### config.mk
export PLATFORM = ihp-sg13g2
export DESIGN_NAME = weight_serializer
export DESIGN_NICKNAME = d
export VERILOG_FILES = /design/src/rtl/weight_serializer.sv
export SDC_FILE = /design/constraint.sdc
export NUM_CORES = 1
export LEC_CHECK = 0
export BUFFER_PORTS_ARGS = -buffer_cell sg13g2_buf_4
export CORE_MARGIN = 20
export CORE_UTILIZATION = 55
export CTS_CLUSTER_DIAMETER = 40
export CTS_CLUSTER_SIZE = 4
export DETAILED_ROUTE_END_ITERATION = 6
export PLACE_DENSITY = 0.84
export SYNTH_ARGS = -nofsm -noshare
export SYNTH_HDL_FRONTEND = slang
export SYNTH_SLANG_ARGS = --single-unit
### constraint.sdc
create_clock -name Clock -period 2.3 [get_ports Clock]
set_input_delay 0.46 -clock Clock [delete_from_list [all_inputs] [get_ports Clock]]
set_output_delay 0.46 -clock Clock [all_outputs]
set_load 0.02 [all_outputs]
### src/rtl/weight_serializer.sv
// Streams NUM_WORDS signed weight words from a parallel source memory, MSB first, onto a 1-bit line with WE strobe.
// Optional: define WEIGHT_SERIALIZER_CHECKSUM_EN to build the 16-bit running checksum of the words sent.
module weight_serializer #(
  parameter int WIDTH     = 10,
  parameter int NUM_WORDS = 65,
  parameter int AW        = 7
) (
  input  logic             Clock,
  input  logic             Rst,
  input  logic             Start,
  input  logic             Abort,
  output logic             RdEn,
  output logic [AW-1:0]    RdAddr,
  input  logic [WIDTH-1:0] RdData,
  output logic             SerOut,
  output logic             WE,
  output logic             Busy,
  output logic             Done,
  output logic [15:0]      Checksum
);

  // state   | meaning
  // S_IDLE  | waiting for Start
  // S_FETCH | RdEn high, RdAddr = word counter
  // S_LOAD  | RdData captured into shift register at end of cycle
  // S_SHIFT | WIDTH cycles of SerOut/WE
  // S_GAP   | one idle bit slot, then next word or finish
  // S_DONE  | one-cycle Done pulse
  typedef enum logic [2:0] {S_IDLE, S_FETCH, S_LOAD, S_SHIFT, S_GAP, S_DONE} state_t;

  localparam int            BW           = (WIDTH > 1) ? $clog2(WIDTH) : 1;
  localparam logic [AW-1:0] LAST_WORD    = AW'(NUM_WORDS - 1);
  localparam logic [BW-1:0] LAST_BIT_CNT = BW'(WIDTH - 1);

  state_t           state_q, state_d;
  logic [AW-1:0]    word_q, word_d;
  logic [BW-1:0]    bit_q, bit_d;
  logic [WIDTH-1:0] sr_q, sr_d;

  always_comb begin
    state_d = state_q;
    word_d  = word_q;
    bit_d   = bit_q;
    sr_d    = sr_q;
    unique case (state_q)
      S_IDLE: begin
        if (Start) begin
          state_d = S_FETCH;
          word_d  = '0;
        end
      end
      S_FETCH: state_d = S_LOAD;
      S_LOAD: begin
        state_d = S_SHIFT;
        sr_d    = RdData;
        bit_d   = LAST_BIT_CNT;
      end
      S_SHIFT: begin
        // bit_q counts down the bits still to send after the current one
        if (bit_q == '0) begin
          state_d = S_GAP;
        end else begin
          bit_d = bit_q - 1'b1;
          sr_d  = {sr_q[WIDTH-2:0], 1'b0};
        end
      end
      S_GAP: begin
        if (word_q < LAST_WORD) begin
          state_d = S_FETCH;
          word_d  = word_q + 1'b1;
        end else begin
          state_d = S_DONE;
        end
      end
      S_DONE:  state_d = S_IDLE;
      default: state_d = S_IDLE;
    endcase
    if (Abort) begin
      state_d = S_IDLE;
      word_d  = word_q;
    end
  end

  // Outputs are registered from the next-state decode so they line up with the state they describe.
  always_ff @(posedge Clock or negedge Rst) begin
    if (!Rst) begin
      state_q <= S_IDLE;
      word_q  <= '0;
      bit_q   <= '0;
      sr_q    <= '0;
      RdEn    <= 1'b0;
      RdAddr  <= '0;
      SerOut  <= 1'b0;
      WE      <= 1'b0;
      Busy    <= 1'b0;
      Done    <= 1'b0;
    end else begin
      state_q <= state_d;
      word_q  <= word_d;
      bit_q   <= bit_d;
      sr_q    <= sr_d;
      RdEn    <= (state_d == S_FETCH);
      RdAddr  <= word_d;
      SerOut  <= (state_d == S_SHIFT) & sr_d[WIDTH-1];
      WE      <= (state_d == S_SHIFT);
      Busy    <= (state_d != S_IDLE);
      Done    <= (state_d == S_DONE);
    end
  end

`ifdef WEIGHT_SERIALIZER_CHECKSUM_EN
  logic [15:0] chk_q, chk_d;

  always_comb begin
    chk_d = chk_q;
    if (!Abort) begin
      if (state_q == S_IDLE && Start) begin
        chk_d = '0;
      end else if (state_q == S_LOAD) begin
        chk_d = chk_q + 16'(signed'(RdData));
      end
    end
  end

  always_ff @(posedge Clock or negedge Rst) begin
    if (!Rst) chk_q <= '0;
    else      chk_q <= chk_d;
  end

  assign Checksum = chk_q;
`else
  assign Checksum = 16'h0000;
`endif

endmodule

* Word level (Yosys, flattened, before mapping)
Cells that the tools add are included.
** Word-level totals
- Output and inout port bits :: 28
- Bits in writable memories :: 0
- Latch bits :: 0
- Bits of input ports :: 14
- Logic and storage cells :: 44
- Register bits :: 29
- Memories kept :: 0
- Bits in read-only memories :: 0
** Operators by class
- Multiplexer cells :: 12
- Bitwise logic cells :: 2
- Shift-type cells :: 0
- Multiply operators :: 0
- Reduce and logical (&&, ||, !) cells :: 7
- Order comparisons :: 1
- Div/mod/pow operators :: 0
- Add/sub/neg operators :: 2
- Equality and inequality tests :: 10
** Operators with widths (number)
- case mux 10 bit (2 select lines) :: 1
- case mux 3 bit (5 select lines) :: 1
- 2-to-1 mux 7 bit :: 2
- case mux 7 bit (2 select lines) :: 1
- 2-to-1 mux 3 bit :: 4
- 2-to-1 mux 10 bit :: 1
- == test 3 x 2 -> 1 bit, second input constant :: 3
- case mux 4 bit (2 select lines) :: 1
- adder 7 x 1 -> 7 bit, second input constant :: 1
- less-than comparator 7 bit, second input constant :: 1
- == test 3 x 1 -> 1 bit, second input constant :: 2
- == test 3 bit, second input constant :: 2
- != test 2 bit, second input constant :: 3
- zero test 4 bit :: 1
- 2-to-1 mux 4 bit :: 1
- AND reduction 4 bit :: 1
- nonzero test 2 bit :: 2
- subtractor 4 x 1 -> 4 bit, second input constant :: 1
- zero test 3 bit :: 1
- nonzero test 3 bit :: 1
- AND reduction 2 bit :: 1
- AND 1 bit :: 1
- NOT 1 bit :: 1

* Longest topological paths before layout
Gate-level depths: netlist of the first run.
- Word-level depth :: 6
- Gate-level depth with buffers :: 6
- Depth with buffers taken out :: 5

* Least setup slack after synthesis of the first run
Ideal clock, no wire load.
- Kind :: in2reg
- Start point :: input port Abort
- End point :: register word_q[3]
- Library setup time :: 0.119 ns
- Buffers on the path :: 0
- Stages on the path :: 4
- Path slack :: 1.188 ns
- Arrival time :: 0.993 ns
- Data required time :: 2.181 ns
- Path through :: nor3_2 -> nand3_1 -> a21o_1 -> a21o_1
** On the way
- Word-level cells in the longest chain between the ends :: 2
** RTL lines
- start: declaration :: line 11 : input logic Abort,
- NOT 1 bit (no line)
- AND reduction 4 bit (no line)
- end signal: assignment :: line 99 : word_q <= word_d;
- end: declaration :: line 36 : logic [AW-1:0] word_q, word_d;
No other way between the ends.
A chain may end at the register's enable or synchronous reset.

* Worst setup path after layout of the first run
- Start point :: register state_q[1]
- End point :: register sr_q[5]
** On the way
- Word-level cells in the longest chain between the ends :: 3
** RTL lines
- start: declaration :: line 35 : state_t state_q, state_d;
- start signal: assignment :: line 98 : state_q <= state_d;
- == test 3 x 2 -> 1 bit :: line 45 : unique case (state_q)
- != test 2 bit (no line) / nonzero test 2 bit (equally long branches)
- AND reduction 2 bit (no line)
- end signal: assignment :: line 101 : sr_q <= sr_d;
- end: declaration :: line 38 : logic [WIDTH-1:0] sr_q, sr_d;
Several ways; a longest one is shown, not always the timed one.

==> metrics, run 1 <==
Worst Path Class, Setup flop to flop; placed cell area approximately 0.003 mm2; Starting Density roughly three fifths; depth of the CTS H-tree 2; Mapped Area around 0.0027 mm2; Seq/Total Area, Yosys between 50% and 60%; Final Critical Period around 1.2 ns; fmax between 800 and 900 MHz; RSZ-0062 raised after global routing false; hpwl dp between 3000 and 4000 um; setup TNS 0 ns; Design Power approximately 1200 uW; synth warn 1; Critical Path RT about 2.4 ns; CTS Hold Bufs 0; Setup Skew roughly 0.0063 ns; initial DRC count between 40 and 50; IO Port Bufs 25; final setup vio count 0; number of max-fanout violations in the final report 0; initial antenna violation count 0; Setup crit start kind flop; Die Span Y 110 um; Die Span X about 110 um; Core Box Area 0.00447 mm2; pwr/cell area about 380 mW/mm2; most frequent cells in the layout 30 x buf_4, 28 x dfrbpq_1, 16 x tielo, 15 x nor2_1, 15 x o21ai_1; share of cells above drive strength 1 roughly 17%; period utilization 53.7%; Die Area about 0.012 mm2; VDD IR-drop max between 4 and 5 mV; vias in the first global route ~1300; clock buffer depth 2; Detailed Routing Iterations Pass 1 4; CTS Buf Count 5; Cell Count, Final, Fillers Out between 200 and 250; Hold Vio Cnt, Final 0; Crit. End Element flop; Primary FF master, synth dfrbpq_1; post-synthesis register bit count 28; Slew @ Worst Pin 0.286 ns; Slew HR 88.6%; min-delay worst type flop to flop; clk sinks 28; vias around 1200; Post-Place Cells approximately 200; clock latency on the worst-skew pair 0.20 ns; DR WL/cell 24.2 um; Ant. Diodes 0; Final Cell Area around 0.0031 mm2; Worst EP arrival between 1 and 1.5 ns; area delta synth->final 16.5%; first-pass GRT wire length between 7000 and 8000 um; Synth Instances roughly 170; max-cap violation count 0; status complete, no violations; Final Util 70.2%; final wirelength approximately 4900 um; GP Congestion about 0.54; PostCTS Resize Cnt 0; CP max FO 8; Final Max Tran Viols 0; P_leak around 0.1 uW; n_taps 0; GRT Resource Usage Total about 5.9%; clock-pin slew on the worst setup and hold paths 0.05 ns; # fillers between 200 and 250; library cells used by synthesis 29; post-CTS setup buffer count 0; largest net degree at the start of global routing 9; Avg Cell Area, Syn about 16 um2; most common cell after layout, fill and taps aside buf_4; Nets 219; post-route ant nets 0; remaining global-route overflow 0; DRC violations left 0; top cell type's share of synthesized area between 50% and 60%; Yosys top cell by area dfrbpq_1; CTS tree built; vias per cell between 6 and 7; CTS Root Cell buf_4; Area contributors post-synth dfrbpq_1 51%, o21ai_1 5.0%, buf_1 4.8%, a221oi_1 4.3%, a21o_1 4.2%; cell row count 17; Boundary Pins 42
layout make-up:
cell class	instances	area (um2)	share of cell area, %
inverter	12	67.1	2.14
multi-input combinational	107	1080	34.3
sequential	28	1370	43.7
tie	16	116	3.70
clock buffer	5	72.6	2.31
timing repair buffer	35	435	13.9
sequential cells by signal (all words and copies together) (netlist names):
register and flops:
WE 1, Busy 1, RdEn 1, state_q 3, SerOut 1, bit_q 4
Done 1, sr_q 9, word_q 7
metrics by stage:
stage	setup WS (ns)	hold slack (ns)
2_1_floorplan	1.19	0.275
3_3_place_gp	1.04	0.291
3_5_place_dp	0.999	0.299
4_1_cts	1.05	0.315
5_1_grt	0.929	0.339
6_report	1.06	0.311
cell families after synthesis:
| logic type | after synthesis | share of synthesized area [%] |
|---|---|---|
| flip-flops | 28 | 50.9 |
| multiplexers | 3 | 2.02 |
| AND/OR/NAND/NOR | 66 | 22.2 |
| buffers and inverters | 33 | 8.88 |
| other | 1 | 0.269 |
| AO/OA/AOI/OAI | 38 | 15.7 |
path summary, 6_finish.rpt:
check	to	slack, ns	startpoint	cells past startpoint
max in group asynchronous	state_q[1]	1.31	Rst	3
max	sr_q[5]	1.06	state_q[1]	5
min reg2reg	sr_q[0]	0.31	sr_q[0]	2
min	sr_q[0]	0.31	sr_q[0]	2
min in group asynchronous	sr_q[4]	0.47	Rst	1
max reg2reg	sr_q[5]	1.06	state_q[1]	5
worst max-delay path: stages, from the launching register on:
cell and delay [ns]:
dfrbpq_1 0.28, nor2b_1 0.31, nand2_2 0.15, buf_1 0.16, o21ai_1 0.13, a221oi_1 0.09
synthesized netlist by cell type, types with 2 or more instances:
master    number
a221oi_1       8
buf_1         18
nand2_1        9
nor2b_1        3
and2_1         6
mux2_1         3
nor4_1         3
o21ai_1       15
inv_1         11
a21o_1         9
buf_2          2
or2_1          4
a21oi_1        4
dfrbpq_1      28
a22oi_1        2
nand2b_1       9
nor2_1        15
nand3_1        5
nor3_1         5
routing by layer:
metal | track usage, % | up-vias | share of wire (%) | routed length, um
Metal5 | 0 | - | 0 | 0
Metal4 | 0 | 0 | 1.5 | 76
Metal3 | 9.96 | 27 | 49 | 2380
Metal2 | 14.0 | 563 | 50 | 2450
Metal1 | - | 640 | - | -
power by group:
group	switching (uW)	total, uW	internal, uW
registers	51.5	826	774
logic	94.6	185	90.2
clock network	97.4	178	80.4
(Power assumes the default switching activity.)
==> run 2: changes to the inputs <==
--- a/config.mk
+++ b/config.mk
@@ -7,11 +7,11 @@
 export LEC_CHECK = 0
 export BUFFER_PORTS_ARGS = -buffer_cell sg13g2_buf_4
 export CORE_MARGIN = 20
-export CORE_UTILIZATION = 55
+export CORE_UTILIZATION = 53
 export CTS_CLUSTER_DIAMETER = 40
 export CTS_CLUSTER_SIZE = 4
 export DETAILED_ROUTE_END_ITERATION = 6
-export PLACE_DENSITY = 0.84
+export PLACE_DENSITY = 0.81
 export SYNTH_ARGS = -nofsm -noshare
 export SYNTH_HDL_FRONTEND = slang
 export SYNTH_SLANG_ARGS = --single-unit
==> constraint.sdc (replaced) <==
create_clock -name Clock -period 1.2 [get_ports Clock]
set_input_delay 0.24 -clock Clock [delete_from_list [all_inputs] [get_ports Clock]]
set_output_delay 0.24 -clock Clock [all_outputs]
set_load 0.02 [all_outputs]
==> run 2 against run 1 <==
  * Sequential share of layout area shrank 0.33 points
  * Clock power grew 90%
  * Routed wire length shrank 1.4%
  * Global-route usage shrank 0.17 points
  * Design area grew 0.75%
  * Critical endpoint is now word_q[3]
==> metrics, run 2 (same netlist as run 1, synthesis figures left out) <==
vias in the first global route 1238; Detailed Routing Iterations Pass 1 4; Slew HR 90.3%; Ant. Diodes 0; multi-input gate area in the final layout 0.00108 mm2; initial DRC count 75; Die Span Y approximately 110 um; area delta synth->final 17.4%; final setup vio count 0; worst r2r dst word_q[3]; remaining global-route overflow 0; DRC violations left 0; Post-Place Setup Slack between 0.1 and 0.15 ns; cell row count 18; status complete, no violations; final wirelength a little under 5000 um; CTS Buf Count 5; Setup crit start kind flop; clk sinks 28; Core Box Area 0.00483 mm2; clock latency on the worst-skew pair roughly 0.2 ns; cells on worst reg2reg path 4; GP Congestion around 0.6; Min-Delay Startpoint RdData[0]; number of max-fanout violations in the final report 0; min-delay worst type input port to flop; r2r startpoint state_q[1]; share of cells above drive strength 1 17.5%; clock buffer depth 2; Final Critical Period 1.04 ns; P_int 1810 uW; Die Area approximately 0.012 mm2; initial antenna violation count 0; Final Util between 60% and 70%; max-cap violation count 0; Worst Path Class, Setup flop to flop; CTS tree built; IO Port Bufs 25; post-CTS setup buffer count 0; Seq pwr share a little over two thirds; Largest Register sr_q; Final Max Tran Viols 0; Fin Hold WS around 0.21 ns; vias 1201; Worst EP arrival roughly 1.1 ns; Boundary Pins 42; depth of the CTS H-tree 2; sw frac between 20% and 30%; most frequent cells in the layout 30 x buf_4, 28 x dfrbpq_1, 16 x tielo, 15 x nor2_1, 15 x o21ai_1; clock-pin slew on the worst setup and hold paths 0.05 ns; n_taps 0; Nets 222; fmax roughly 960 MHz; part of the power in combinational logic between 10% and 20%; hpwl dp between 3000 and 4000 um; period utilization between 80% and 90%; Hold EP sr_q[0]; Net Sw Power 458 uW; most common cell after layout, fill and taps aside buf_4; CP max FO 8; P_leak 0.120 uW; Die Span X 111 um; first-pass GRT wire length 7850 um; Critical Path RT roughly 1.3 ns; register area about 0.0014 mm2; GRT Resource Usage Total roughly 5.7%; largest net degree at the start of global routing 9; flop2flop setup slack between 0.15 and 0.2 ns; Slew @ Worst Pin 0.243 ns; VDD IR-drop max between 7 and 8 mV; PostCTS Resize Cnt 0; number of flip-flops in the largest register 9; Hold Vio Cnt, Final 0; Starting Density approximately 56%; biggest regs sr_q (9), word_q (7), bit_q (4); Crit. End Element flop; RSZ-0062 raised after global routing false; Clk pwr share between 10 and 15%; setup TNS 0 ns; post-route ant nets 0; CTS Hold Bufs 0; CTS Root Cell buf_4; DR WL/cell ~23 um; Worst Slack Setup Final roughly 0.16 ns; Worst Hold Path Cells 3; Setup Skew about 0.0088 ns; vias per cell a little under 6; Cell Count, Final, Fillers Out 206; Post-Place Cells between 200 and 250; pwr/cell area approximately 720 mW/mm2; # fillers between 200 and 250
[run 2: cell type report]
class	count	area share, %
Clock buffer	5	2.29
Timing Repair Buffer	38	14.5
Inverter	12	2.12
Multi-Input combinational cell	107	34.1
Sequential cell	28	43.3
Tie cell	16	3.67
[run 2: power groups by stage]
stage                     clock, uW  combinational, uW  sequential [uW]
after floorplan                   0                258             1580
after global placement            0                337             1590
after detailed placement          0                348             1600
after CTS                       348                350             1580
after global routing            381                386             1600
final                           338                351             1580
[run 2: per-stage QoR]
stage / instance area [um2] / total power (uW)
after detailed placement: 3090 / 1950
after global placement: 3090 / 1930
after global routing: 3160 / 2360
after floorplan: 2810 / 1840
after CTS: 3160 / 2280
final: 3160 / 2270
[run 2: metal layers]
metal / wire [um] / GRT usage (%)
Metal2: 2540 / 14.3
Metal5: 23 / 0
Metal4: 53 / 0
Metal3: 2220 / 9.14
[run 2: worst max path at each step]
stage,from,to,slack (ns),cells past startpoint
3_3_place_gp,Abort,word_q[3],0.16,5
2_1_floorplan,state_q[0],word_q[3],0.27,5
4_1_cts,state_q[1],sr_q[3],0.15,5
5_1_grt,bit_q[2],Done,0.08,4
6_report,state_q[1],word_q[3],0.16,4
3_5_place_dp,Abort,word_q[2],0.10,5
[run 2: worst max-delay path, cell delays in order, from the launching register on]
cell	delay, ns
dfrbpq_1	0.25
nor3_2	0.16
nand3_1	0.24
nor4_1	0.18
a21o_1	0.10
==> run 3: changes to the inputs <==
--- a/config.mk
+++ b/config.mk
@@ -7,11 +7,12 @@
 export LEC_CHECK = 0
 export BUFFER_PORTS_ARGS = -buffer_cell sg13g2_buf_4
 export CORE_MARGIN = 20
-export CORE_UTILIZATION = 53
+export CORE_UTILIZATION = 54
+export CTS_BUF_LIST = sg13g2_buf_4
 export CTS_CLUSTER_DIAMETER = 40
 export CTS_CLUSTER_SIZE = 4
 export DETAILED_ROUTE_END_ITERATION = 6
-export PLACE_DENSITY = 0.81
+export PLACE_DENSITY = 0.82
 export SYNTH_ARGS = -nofsm -noshare
 export SYNTH_HDL_FRONTEND = slang
 export SYNTH_SLANG_ARGS = --single-unit
==> run 3 against run 2 <==
  * Final cell count rose by 0.49%
  * Utilization rose by 5.0 points
  * Global-route usage barely moved
  * Largest power group unchanged
==> metrics, run 3 (same netlist as run 1, synthesis figures left out) <==
n_taps 0; CTS tree built; Final Cell Area about 0.0032 mm2; Worst EP arrival about 1.1 ns; GRT Resource Usage Total 5.69%; length of routed Metal3 wiring 2250 um; initial antenna violation count 0; vias 1205; Hold Vio Cnt, Final 0; Final Critical Period 1.07 ns; first-pass GRT wire length 7870 um; fmax 930 MHz; remaining global-route overflow 0; CP Buf/Inv Count 2; Crit. End Element flop; Detailed Routing Iterations Pass 1 4; most common cell after layout, fill and taps aside buf_4; depth of the CTS H-tree 2; Slew @ Worst Pin around 0.24 ns; status complete, no violations; Critical Path RT ~1.3 ns; clk sinks 28; Slew HR between 90% and 100%; vias in the first global route approximately 1300; VDD IR-drop max approximately 6.5 mV; initial DRC count 58; Net Sw Power about 460 uW; DRC violations left 0; RSZ-0062 raised after global routing false; crit-path leading delay family buffers and inverters; Setup crit start kind flop; IO Port Bufs 25; part of the power in combinational logic ~16%; placed cell area between 0.003 and 0.004 mm2; Ant. Diodes 0; CTS Buf Count 5; post-CTS setup buffer count 0; pwr/cell area just over 700 mW/mm2; Die Span X 111 um; Clk pwr share between 10% and 20%; DR WL/cell about 23 um; clock latency on the worst-skew pair 0.20 ns; most frequent CP cell buf_1; Slowest cell on crit path dfrbpq_1; number of max-fanout violations in the final report 0; period utilization roughly nine tenths; Seq pwr share a little over two thirds; clock-pin slew on the worst setup and hold paths 0.05 ns; Boundary Pins 42; CP max FO 8; max-cap violation count 0; Starting Density 59.9%; Final Util 70.5%; Worst Path Class, Setup flop to flop; biggest regs sr_q (9), word_q (7), bit_q (4); vias per cell roughly 5.8; final setup vio count 0; Metal2 wire length between 2000 and 3000 um; flop2flop setup slack 0.13 ns; final wirelength 4790 um; CTS Hold Bufs 0; hpwl dp 3840 um; setup TNS 0 ns; share of cells above drive strength 1 between 15 and 20%; area delta synth->final 17.7%; sw frac slightly above 20%; cells along the critical path nor2b_1, buf_1, buf_1, nor2_1, a221oi_1; P_leak between 0.09 and 0.1 uW; GP Congestion between 0.5 and 0.6; Largest Register sr_q; CTS Root Cell buf_4; Setup Skew 0.00500 ns; cell row count 17; Core Box Area between 0.004 and 0.005 mm2; Nets between 200 and 250; P_int roughly 1800 uW; Final Max Tran Viols 0; largest net degree at the start of global routing 9; min-delay worst type input port to flop; post-route ant nets 0; Die Area between 0.01 and 0.015 mm2; most frequent cells in the layout 30 x buf_4, 28 x dfrbpq_1, 16 x tielo, 15 x nor2_1, 15 x o21ai_1; Metal4 wire length roughly 28 um; Largest stage delay, worst path roughly 0.27 ns; clock buffer depth 2; Die Span Y 111 um; number of flip-flops in the largest register 9; PostCTS Resize Cnt 0
run 3: cell types whose count changed in the layout (fill, tap and decap cells not counted), sizes merged:
cell,delta
buf,+1
run 3: final timing paths:
| kind | startpoint | end | cells past startpoint |
|---|---|---|---|
| min | RdData[0] | sr_q[0] | 3 |
| max in group asynchronous | Rst | bit_q[0] | 2 |
| max reg2reg | state_q[1] | sr_q[6] | 5 |
| min reg2reg | sr_q[0] | sr_q[0] | 2 |
| max | state_q[1] | sr_q[6] | 5 |
| min in group asynchronous | Rst | word_q[2] | 1 |
run 3: routing by layer:
layer   global-route usage [%]  part of all wire (%)  up-vias
Metal1                       -                     -      647
Metal4                       0                  0.58        0
Metal5                       0                     0        -
Metal3                    9.20                    47       14
Metal2                    14.2                    52      544
run 3: power by group through the flow:
| stage | Combinational (uW) | Sequential [uW] | Clock, uW |
|---|---|---|---|
| detailed placement | 350 | 1600 | 0 |
| floorplan | 258 | 1580 | 0 |
| global placement | 338 | 1590 | 0 |
| global route | 392 | 1600 | 380 |
| CTS | 352 | 1580 | 352 |
| finish | 355 | 1580 | 340 |
run 3: tightest hold or removal path, delay by kind of cell:
family / cells / cell delay (ns)
simple gates: 2 / 0.07
buf+inv: 1 / 0.06
run 3: layout make-up:
| type | count | area, um2 |
|---|---|---|
| clock buffers | 5 | 72.6 |
| multi-input cells | 107 | 1080 |
| inverters | 12 | 67.1 |
| fillers | 221 | 1330 |
| repair buffers | 39 | 468 |
| tie cells | 16 | 116 |
| flip-flops and latches | 28 | 1370 |
run 3: metrics by stage:
stage / total power, uW / hold slack [ns] / instances / worst slack (ns)
2_1_floorplan: 1840 / 0.275 / 184 / 0.271
3_3_place_gp: 1930 / 0.299 / 202 / 0.160
3_5_place_dp: 1950 / 0.309 / 202 / 0.121
4_1_cts: 2280 / 0.202 / 207 / 0.137
5_1_grt: 2370 / 0.195 / 207 / 0.0437
6_report: 2280 / 0.203 / 207 / 0.125
